## src/rtl/arbitro_memoria_pkg.sv

```systemverilog
// Shared definitions for the data-memory port arbiter: state encoding,
// requester indices and the round-robin pick between two requesters.
package arbitro_memoria_pkg;

    typedef enum logic {
        OCIOSO  = 1'b0,
        OCUPADO = 1'b1
    } estado_t;

    localparam logic REQ0 = 1'b0;
    localparam logic REQ1 = 1'b1;

    localparam int TIMEOUT_PADRAO = 16;

    // On a tie the requester that was not served last wins.
    function automatic logic escolhe(input logic r0, input logic r1, input logic ultimo);
        if (r0 && r1) begin
            return ~ultimo;
        end else if (r1) begin
            return REQ1;
        end else begin
            return REQ0;
        end
    endfunction

endpackage

```

## src/rtl/arbitro_memoria_mux2x1.sv

```systemverilog
// 32-bit 2:1 multiplexer used for the memory address and write-data paths.
module mux2x1 (
    input  logic [31:0] entrada0,
    input  logic [31:0] entrada1,
    input  logic        seletor,
    output logic [31:0] saida
);

    assign saida = seletor ? entrada1 : entrada0;

endmodule

```

## src/rtl/arbitro_memoria.sv

```systemverilog
// Round-robin arbiter giving fetch (requester 0) and load/store (requester 1)
// turns on the single data-memory port, with completion and timeout handling.
//
//   state   | meaning
//   OCIOSO  | port free, waiting for a request
//   OCUPADO | access in flight, waiting for mem_ready or timeout
module arbitro_memoria
    import arbitro_memoria_pkg::*;
#(
    parameter int TIMEOUT = TIMEOUT_PADRAO,
    parameter int CW      = 8
) (
    input  logic        clock,
    input  logic        reset,
    input  logic        req0,
    input  logic        req1,
    input  logic [31:0] endereco0,
    input  logic [31:0] endereco1,
    input  logic [31:0] dado0,
    input  logic [31:0] dado1,
    input  logic        escrita0,
    input  logic        escrita1,
    input  logic        mem_ready,
    output logic        seletor,
    output logic [31:0] mem_endereco,
    output logic [31:0] mem_dado,
    output logic        mem_escrita,
    output logic        mem_valid,
    output logic        gnt0,
    output logic        gnt1,
    output logic        done0,
    output logic        done1,
    output logic        erro0,
    output logic        erro1
);

    localparam logic [CW-1:0] LIMITE = CW'(TIMEOUT - 1);

    estado_t       estado, estado_prox;
    logic          seletor_prox;
    logic          ultimo, ultimo_prox;
    logic [CW-1:0] contador, contador_prox;
    logic          gnt0_prox, gnt1_prox;
    logic          valid_prox;
    logic          done0_prox, done1_prox;
    logic          erro0_prox, erro1_prox;
    logic          vencedor;
    logic          fim_prazo;
    logic          encerra;

    always_ff @(posedge clock or posedge reset) begin
        if (reset) begin
            estado    <= OCIOSO;
            seletor   <= REQ0;
            ultimo    <= REQ1;
            contador  <= '0;
            gnt0      <= 1'b0;
            gnt1      <= 1'b0;
            mem_valid <= 1'b0;
            done0     <= 1'b0;
            done1     <= 1'b0;
            erro0     <= 1'b0;
            erro1     <= 1'b0;
        end else begin
            estado    <= estado_prox;
            seletor   <= seletor_prox;
            ultimo    <= ultimo_prox;
            contador  <= contador_prox;
            gnt0      <= gnt0_prox;
            gnt1      <= gnt1_prox;
            mem_valid <= valid_prox;
            done0     <= done0_prox;
            done1     <= done1_prox;
            erro0     <= erro0_prox;
            erro1     <= erro1_prox;
        end
    end

    always_comb begin
        estado_prox   = estado;
        seletor_prox  = seletor;
        ultimo_prox   = ultimo;
        contador_prox = contador;
        gnt0_prox     = gnt0;
        gnt1_prox     = gnt1;
        valid_prox    = mem_valid;
        done0_prox    = 1'b0;
        done1_prox    = 1'b0;
        erro0_prox    = 1'b0;
        erro1_prox    = 1'b0;
        vencedor      = escolhe(req0, req1, ultimo);
        fim_prazo     = (contador == LIMITE);
        encerra       = mem_ready || fim_prazo;

        case (estado)
            OCIOSO: begin
                if (req0 || req1) begin
                    seletor_prox  = vencedor;
                    gnt0_prox     = (vencedor == REQ0);
                    gnt1_prox     = (vencedor == REQ1);
                    valid_prox    = 1'b1;
                    contador_prox = '0;
                    estado_prox   = OCUPADO;
                end
            end
            OCUPADO: begin
                if (encerra) begin
                    // mem_ready wins over a timeout landing on the same cycle
                    done0_prox    = mem_ready && (seletor == REQ0);
                    done1_prox    = mem_ready && (seletor == REQ1);
                    erro0_prox    = !mem_ready && (seletor == REQ0);
                    erro1_prox    = !mem_ready && (seletor == REQ1);
                    gnt0_prox     = 1'b0;
                    gnt1_prox     = 1'b0;
                    valid_prox    = 1'b0;
                    ultimo_prox   = seletor;
                    contador_prox = '0;
                    estado_prox   = OCIOSO;
                end else begin
                    contador_prox = contador + 1'b1;
                end
            end
            default: estado_prox = OCIOSO;
        endcase
    end

    mux2x1 u_mux_endereco (
        .entrada0 (endereco0),
        .entrada1 (endereco1),
        .seletor  (seletor),
        .saida    (mem_endereco)
    );

    mux2x1 u_mux_dado (
        .entrada0 (dado0),
        .entrada1 (dado1),
        .seletor  (seletor),
        .saida    (mem_dado)
    );

    assign mem_escrita = mem_valid & (seletor ? escrita1 : escrita0);

endmodule

```

## config.mk

```make
export PLATFORM = asap7
export DESIGN_NAME = arbitro_memoria
export DESIGN_NICKNAME = d
export VERILOG_FILES = /design/src/rtl/arbitro_memoria_pkg.sv /design/src/rtl/arbitro_memoria_mux2x1.sv /design/src/rtl/arbitro_memoria.sv
export SDC_FILE = /design/constraint.sdc
export NUM_CORES = 1
export LEC_CHECK = 0
export BUFFER_PORTS_ARGS = -buffer_cell BUFx2_ASAP7_75t_R
export CAP_MARGIN = 20
export CORE_ASPECT_RATIO = 1.4
export CORE_MARGIN = 2
export CORE_UTILIZATION = 41
export CORNER = BC
export DETAILED_ROUTE_END_ITERATION = 8
export PLACE_DENSITY = 0.88
export SLEW_MARGIN = 30
export SYNTH_ARGS = -nofsm -noshare
export SYNTH_HDL_FRONTEND = slang
export SYNTH_SLANG_ARGS = --single-unit
```

## constraint.sdc

```tcl
# times in ps, capacitances in fF
create_clock -name clock -period 280 [get_ports clock]
set_input_delay 28 -clock clock [delete_from_list [all_inputs] [get_ports clock]]
set_output_delay 28 -clock clock [all_outputs]
set_load 3 [all_outputs]
```

# [Word level (Yosys, flattened, before mapping)]
# Cells that the tools add are included.
[totals] word_cells=57 inputBits=135 register_bits=18 out_inout_bits=73
[classes] bitwise_logic=5 reduce_logical=11 muxes=26 eq_ne=3 add_sub_neg=1
[ops] cell="32-bit 2-to-1 mux" count=2
[ops] cell="1-bit 2-to-1 mux" count=17
[ops] cell="8-bit 2-to-1 mux" count=2
[ops] cell="8-bit case mux with 2 select lines" count=1
[ops] cell="8-bit by 1-bit adder with 8-bit output (second input constant)" count=1
[ops] cell="8-bit by 4-bit equality test with 1-bit output (second input constant)" count=1
[ops] cell="1-bit case mux with 2 select lines" count=4
[ops] cell="2-bit AND reduction" count=3
[ops] cell="1-bit logical AND" count=5
[ops] cell="1-bit NOT" count=4
[ops] cell="1-bit logical OR" count=2
[ops] cell="2-bit by 1-bit inequality test with 1-bit output (second input constant)" count=1
[ops] cell="2-bit inequality test (second input constant)" count=1
[ops] cell="1-bit AND" count=1
[ops] cell="1-bit logical NOT" count=1

# [Longest topological paths before layout]
# Gate-level depths: netlist (run 1).
[logic_depth] word_depth=5 ltp_mapped=4 mapped_depth_nobuf=4

# [Hierarchy]
# From an unflattened synthesis (run 1), not the netlist that was laid out.
[hier_totals] cells_unflattened=232 hier_area_um2=27.177
[modules_own_cells] module="mux2x1" n_inst=2 area_each_um2=6.882 seq_area_each_um2=0.000 cells_each=71
[modules_own_cells] module="arbitro_memoria" n_inst=1 area_each_um2=13.414 seq_area_each_um2=6.823 cells_each=90

# [Worst setup path after synthesis (run 1)]
# No wires, ideal clock.
[synth_path] path_type="register -> output" start="reg seletor" end="out mem_dado[21]" path_slack_ps=107.0 required_ps=252.0 t_arrival_ps=145.0 stages_incl_launch_ff=5 path_buffers=2 cell_sequence="DFFASRHQNx1 > INVx1 > BUFx2 > BUFx2 > AO21x1"
[synth_via] elab_chain_cells=1
[synth_rtl] item="start, declared" line="arbitro_memoria.sv:24" rtl="output logic seletor,"
[synth_rtl] item="start signal, assigned" line="arbitro_memoria.sv:66" rtl="seletor <= seletor_prox;"
[synth_rtl] item="32-bit 2-to-1 mux" line="arbitro_memoria_mux2x1.sv:9" rtl="assign saida = seletor ? entrada1 : entrada0;"
[synth_rtl] item="end, declared" line="arbitro_memoria.sv:26" rtl="output logic [31:0] mem_dado,"
# Every way passes these cells.

# [Worst setup path in the final report (run 1)]
[layout_path] start="reg seletor" end="out mem_escrita"
[layout_via] elab_chain_cells=2
[layout_rtl] item="1-bit 2-to-1 mux" line="arbitro_memoria.sv:141" rtl="assign mem_escrita = mem_valid & (seletor ? escrita1 : escrita0);"
[layout_rtl] item="1-bit AND" line="arbitro_memoria.sv:141"
[layout_rtl] item="end, declared" line="arbitro_memoria.sv:27" rtl="output logic mem_escrita,"
# Every way passes these cells.

==> impl_results.md, run 1 <==
- Status: complete, no violations
- Max H-tree Level: 1
- Starting DRT DRC Count: 64
- WP data required: 252 ps
- Gr usage total: 0.0936
- Core area: 61.0 um^2
- Pre-antenna DRT Iters: 3
- # clock sinks: 18
- # IOs: between 200 and 250
- Post-cts sizing count: 0
- First-pass GRT wire length: 1650 um
- Sequential share of the synthesized area: 0.264
- Final nets: around 590
- CP max-delay cell: DFFASRHQNx1
- Yosys warns: 1
- Hold_buf cts: 0
- RSZ-0062 raised after global routing: no
- VDD IR max: 0.00321 V
- Post-CTS Setup Bufs: 0
- PortBufs: 207
- Number of global-route vias before repair: 2799
- Die Wd: 10.7 um
- Adder-cell share of the synthesized area: 0
- DR vias/cell: around 6
- Fmax: 4640 MHz
- Critical Path Max Stage Delay: slightly below 50 ps
- Wire per inst: between 2 and 2.5 um
- Clk buf depth: 2
- Slew Limit Fails: 0
- Period utilization: 0.769
- Post-layout instance area: about 43 um^2
- Pin count of the biggest net entering global routing: between 40 and 50
- Post-synth ARST share: 1.00
- Ratio of cells with drive above 1 in the final layout: 0.667
- Final Skew: 3.26 ps
- CP max FO: 31
- Power Density: 15200 nW/um^2
- Compound-Gate Fraction of Synth Area: 0.330
- CTS tree: done
- Static leakage: 24.6 nW
- Core Rows: 34
- Worst-skew pair later-pin latency: roughly 33 ps
- Synth Flop Type: DFFASRHQNx1
- Hpwl dp: 1070 um
- Avg Cell Area, Syn: 0.111 um^2
- Clock Root Buffer: BUFx2
- Synthesized area: 25.8 um^2
- Largest area contributor in the netlist: DFFASRHQNx1
- Setup TNS: 0 ps
- Clock transition at path regs: 23 ps
- Crit path time final: between 200 and 250 ps
- Synth Instances: 232
- Total Routed Length: between 1000 and 1500 um
- Slew Limit Headroom: 0.657
- Post-DP Area: 43.0 um^2
- CP Class: reg2out
- Crit-path most repeated cell: AND2x2
- Cts bufs inserted: 3
- CP Data Arrival Time: 187 ps
- N_diodes: 0
- CP Launch Type: flip-flop
- Hold Path Class: in2reg
- #FFs+latches synth: 18
- Drc violations: 0
- Antenna Nets Post-Route: 0
- Count of different cell masters after synthesis: 27
- Initial core utilization: 0.423
- Synth top area cells: DFFASRHQNx1, AO21x1, AND2x2
- Endpoints failing hold: 0
- Crit. End Element: primary output
- Vias: 3100
- Final Wtd Congestion: approximately 0.6
- Least-Margin Pin Slew: ~110 ps
- Post-synthesis simple-gate area fraction: 0.314
- CP delay by family, top: buffers and inverters
- Crit-path cells: BUFx3, AND2x2, AO21x1, AND2x2, BUFx2
- Synth top area share: 0.264
- Grt total ovfl: 0
- XOR/XNOR Fraction of Synth Area: 0.0186
- Die area: 143 um^2
- Largest family of logic cells by synthesized area: compound AO/OA/AOI/OAI gates
- Max_cap viols: 0
- DIE HEIGHT: between 10 and 15 um
- Final Setup Violations: 0
- Area Overhead vs Synth: 68.0%
- Crit path buf inv count: 2
## metrics by stage
step / instances / hold slack (ps) / worst slack [ps] / util / power [mW]
floorplan: 249 / 27.9 / 107 / - / 0.439
global placement: 514 / 39.0 / 106 / 0.705 / 0.599
detailed placement: 514 / 39.7 / 105 / 0.705 / 0.602
CTS: 518 / 7.07 / 65.2 / 0.711 / 0.661
global route: 518 / 6.16 / 58.1 / 0.711 / 0.682
finish: 518 / 7.59 / 64.6 / 0.711 / 0.658
## cell usage after synthesis (2+ instances only)
library cell and number:
OAI21x1 3, NAND2x1 2, AND3x1 3, XNOR2x2 2, DFFASRHQNx1 18, INVx1 17
AND2x2 70, AOI211x1 2, NOR2x1 7, OA211x2 2, OA21x2 3, BUFx2 15
AO21x1 71, OA31x2 2, AO32x1 2, OR2x2 2
## path summary, 6_finish.rpt
kind                                         start                       to  slack [ps]  depth (start not counted)
hold reg to reg              mem_valid$_DFFE_PP0P_    mem_valid$_DFFE_PP0P_          40                          1
min in group asynchronous                    reset  contador[1]$_DFFE_PP0P_          17                          2
setup / recovery               seletor$_DFFE_PP0P_              mem_escrita          65                          5
max in group asynchronous                    reset       ultimo$_DFFE_PP1P_         218                          2
setup reg to reg           contador[1]$_DFFE_PP0P_  contador[2]$_DFFE_PP0P_         104                          4
hold / removal                           mem_ready          done1$_DFF_PP0_           8                          2
## power breakdown
part	switching [mW]	internal, mW	leakage, nW
combinational	0.249	0.251	22.4
sequential	0.0119	0.0859	1.93
clock	0.0297	0.0305	0.283
total	0.290	0.367	24.6
## layer usage
layer / vias up / part of all wire / routed length [um] / track usage
M1: 1192 / - / - / -
M2: 1494 / 0.30 / 356 / 0.172
M3: 302 / 0.41 / 492 / 0.173
M4: 108 / 0.18 / 215 / 0.0653
M5: 4 / 0.11 / 128 / 0.0522
M6: 0 / 0 / 0 / 0
M7: - / 0 / 0 / 0
## cell usage in the layout, fill, tap and decap left out, drive strengths merged
| cell | n |
|---|---|
| OAI22 | 1 |
| XOR2 | 1 |
| TIEHI | 18 |
| XNOR2 | 2 |
| NOR2 | 7 |
| AO22 | 1 |
| INV | 17 |
| AO21 | 71 |
| OA31 | 2 |
| AOI211 | 2 |
| AND2 | 70 |
| NAND2 | 2 |
| OR4 | 2 |
| NAND3 | 1 |
| AOI21 | 1 |
| OAI21 | 3 |
| OR3 | 1 |
| DFFASRHQN | 18 |
| OA21 | 3 |
| BUF | 216 |
| OR5 | 1 |
| AND3 | 3 |
| OA211 | 2 |
| AO32 | 2 |
| OR2 | 3 |
## flip-flops by register name, indices dropped and copies added (netlist names)
name	cells
done1	1
mem_valid	1
erro0	1
done0	1
gnt1	1
estado	1
contador	8
erro1	1
ultimo	1
gnt0	1
seletor	1
## cell type report
cell class | count | area [um^2]
clock buffers | 4 | 0.394
fillers | 373 | 17.6
inverters | 17 | 0.744
multi-input cells | 181 | 17.1
flip-flops and latches | 18 | 6.82
well taps | 68 | 1.98
tie cells | 18 | 0.787
repair buffers | 212 | 15.5
## cell families (layout without fill, tap and decap cells)
kind of cell / count (synthesis) / count (layout)
other: 1 / 18
AO/OA/AOI/OAI: 88 / 88
flip-flops: 18 / 18
XOR/XNOR: 3 / 3
AND/OR/NAND/NOR: 90 / 90
buffers and inverters: 32 / 233
Note: power is estimated with default switching activity, not from simulation.
==> run 2, diff against run 1 <==
--- a/config.mk
+++ b/config.mk
@@ -9,10 +9,10 @@
 export CAP_MARGIN = 20
 export CORE_ASPECT_RATIO = 1.4
 export CORE_MARGIN = 2
-export CORE_UTILIZATION = 41
+export CORE_UTILIZATION = 38
 export CORNER = BC
 export DETAILED_ROUTE_END_ITERATION = 8
-export PLACE_DENSITY = 0.88
+export PLACE_DENSITY = 0.83
 export SLEW_MARGIN = 30
 export SYNTH_ARGS = -nofsm -noshare
 export SYNTH_HDL_FRONTEND = slang
==> constraint.sdc (replaced) <==
# times in ps, capacitances in fF
create_clock -name clock -period 200 [get_ports clock]
set_input_delay 20 -clock clock [delete_from_list [all_inputs] [get_ports clock]]
set_output_delay 20 -clock clock [all_outputs]
set_load 3 [all_outputs]
==> impl_results.md, run 2 (synthesis gave the netlist of run 1 again) <==
- Area Overhead vs Synth: 74.9%
- CP Class: reg2out
- Crit. End Element: primary output
- Drc violations: 0
- Antenna Nets Post-Route: 0
- Initial core utilization: 0.395
- # IOs: 208
- Wire per inst: 2.40 um
- RSZ-0062 raised after global routing: yes
- Core Rows: 35
- Gr usage total: 0.0911
- DR vias/cell: 5.93
- Max H-tree Level: 1
- Final nets: about 600
- Max_cap viols: 0
- Starting DRT DRC Count: 88
- WP data required: between 150 and 200 ps
- # clock sinks: 18
- VDD IR max: 0.00372 V
- RR Endpoint: contador[2]$_DFFE_PP0P_
- Crit path to: mem_escrita
- First-pass GRT wire length: 1730 um
- Slew Limit Headroom: 0.654
- Final Wtd Congestion: around 0.6
- Static leakage: 26.2 nW
- Total Routed Length: 1270 um
- Routed length on M2: 386 um
- Pre-antenna DRT Iters: 2
- Min Hold Slack: between 4 and 5 ps
- Grt total ovfl: 0
- Clock transition at path regs: ~22 ps
- Period utilization: 0.994
- Largest register FFs: 8
- R2r setup slk: 25 ps
- Die area: approximately 150 um^2
- DIE HEIGHT: 13.8 um
- Least-Margin Pin Slew: 111 ps
- Setup TNS: 0 ps
- Fmax: 5030 MHz
- Final Power: 993 uW
- Ratio of cells with drive above 1 in the final layout: 0.675
- Power Density: between 20000 and 25000 nW/um^2
- Final Skew: around 2.4 ps
- Final Setup Violations: 0
- Crit path time final: 199 ps
- Commonest non-fill, non-tap cell in the layout: BUFx2
- M3 WL post-DR: 523 um
- Hpwl dp: 1090 um
- Critical Path Start: seletor$_DFFE_PP0P_
- Core area: 65.3 um^2
- CP Data Arrival Time: between 150 and 200 ps
- CP max FO: 6
- Hold Path Class: in2reg
- Most frequent cells in the layout: BUFx2, AO21x1, AND2x2
- Top reg by flops: contador
- M4 routed WL: roughly 230 um
- Cts bufs inserted: 3
- Number of global-route vias before repair: 2764
- Status: complete, no violations
- Worst-skew pair later-pin latency: 33 ps
- Pin count of the biggest net entering global routing: 48
- N_diodes: 0
- Clock Root Buffer: BUFx2
- Slew Limit Fails: 0
- R2R cell count: 4
- Die Wd: 11.0 um
- Reg2reg start: contador[1]$_DFFE_PP0P_
- Clk buf depth: 2
- Endpoints failing hold: 0
- PortBufs: 207
- CP Launch Type: flip-flop
- Core Util, Final: 0.691
- CTS tree: done
- WHS Path Cells: 2
- Vias: 3137
## run 2: cell types whose count changed in the layout (fill, tap and decap cells not counted), moves of 2 or more
cell,previous run,this run
BUFx12f,0,2
BUFx3,5,1
BUFx4f,0,3
BUFx6f,0,5
## run 2: report_power, final
part           internal (mW)  total (mW)  leakage (nW)  switching, mW
clock network         0.0428      0.0845         0.283         0.0417
logic                  0.402       0.768          24.0          0.366
registers              0.120       0.140          1.93         0.0197
## run 2: how the worst min path moves through the flow
stage / startpoint / to / slack [ps]
floorplan: mem_ready / done0$_DFF_PP0_ / 20
global placement: mem_ready / done0$_DFF_PP0_ / 37
detailed placement: mem_ready / done0$_DFF_PP0_ / 37
CTS: req0 / gnt0$_DFFE_PP0P_ / 4
global route: req0 / gnt0$_DFFE_PP0P_ / 4
finish: req0 / gnt0$_DFFE_PP0P_ / 4
## run 2: area by class of cell
| type | count | area, um^2 |
|---|---|---|
| flip-flops and latches | 18 | 6.82 |
| inverters | 17 | 0.773 |
| multi-input cells | 181 | 17.2 |
| repair buffers | 221 | 17.2 |
| clock buffers | 4 | 0.394 |
| well taps | 70 | 2.04 |
| tie cells | 18 | 0.787 |
| fillers | 369 | 20.2 |
## run 2: worst max-delay path, cell delays in order, from the launching register on
cell	delay, ps
DFFASRHQNx1	51
BUFx6f	21
BUFx6f	15
AND2x4	14
AO21x1	15
AND2x2	15
BUFx6f	13
## run 2: repair_timing
item / 4_1_cts / 5_1_grt
pin swaps: 0 / 0
resized for setup: 4 / 22
endpoints found under the setup margin: 46 / 46
setup buffers: 0 / 1
cloned: 0 / 7
hold buffers: 1 / 0
hold endpoints to repair: 2 / 0
## run 2: stage by stage
stage	cells	setup slack [ps]	instance area [um^2]
global route	529	-5.47	45.1
detailed placement	516	27.2	43.1
CTS	521	-1.33	43.6
global placement	516	30.6	43.1
floorplan	249	33.8	26.6
finish	529	1.11	45.1
## run 2: per-layer routing
layer	part of all wire	up-vias	GRT usage
M7	0	-	0
M6	0	0	0
M5	0.10	0	0.0573
M4	0.18	104	0.0773
M3	0.41	298	0.160
M2	0.30	1525	0.160
M1	-	1210	-
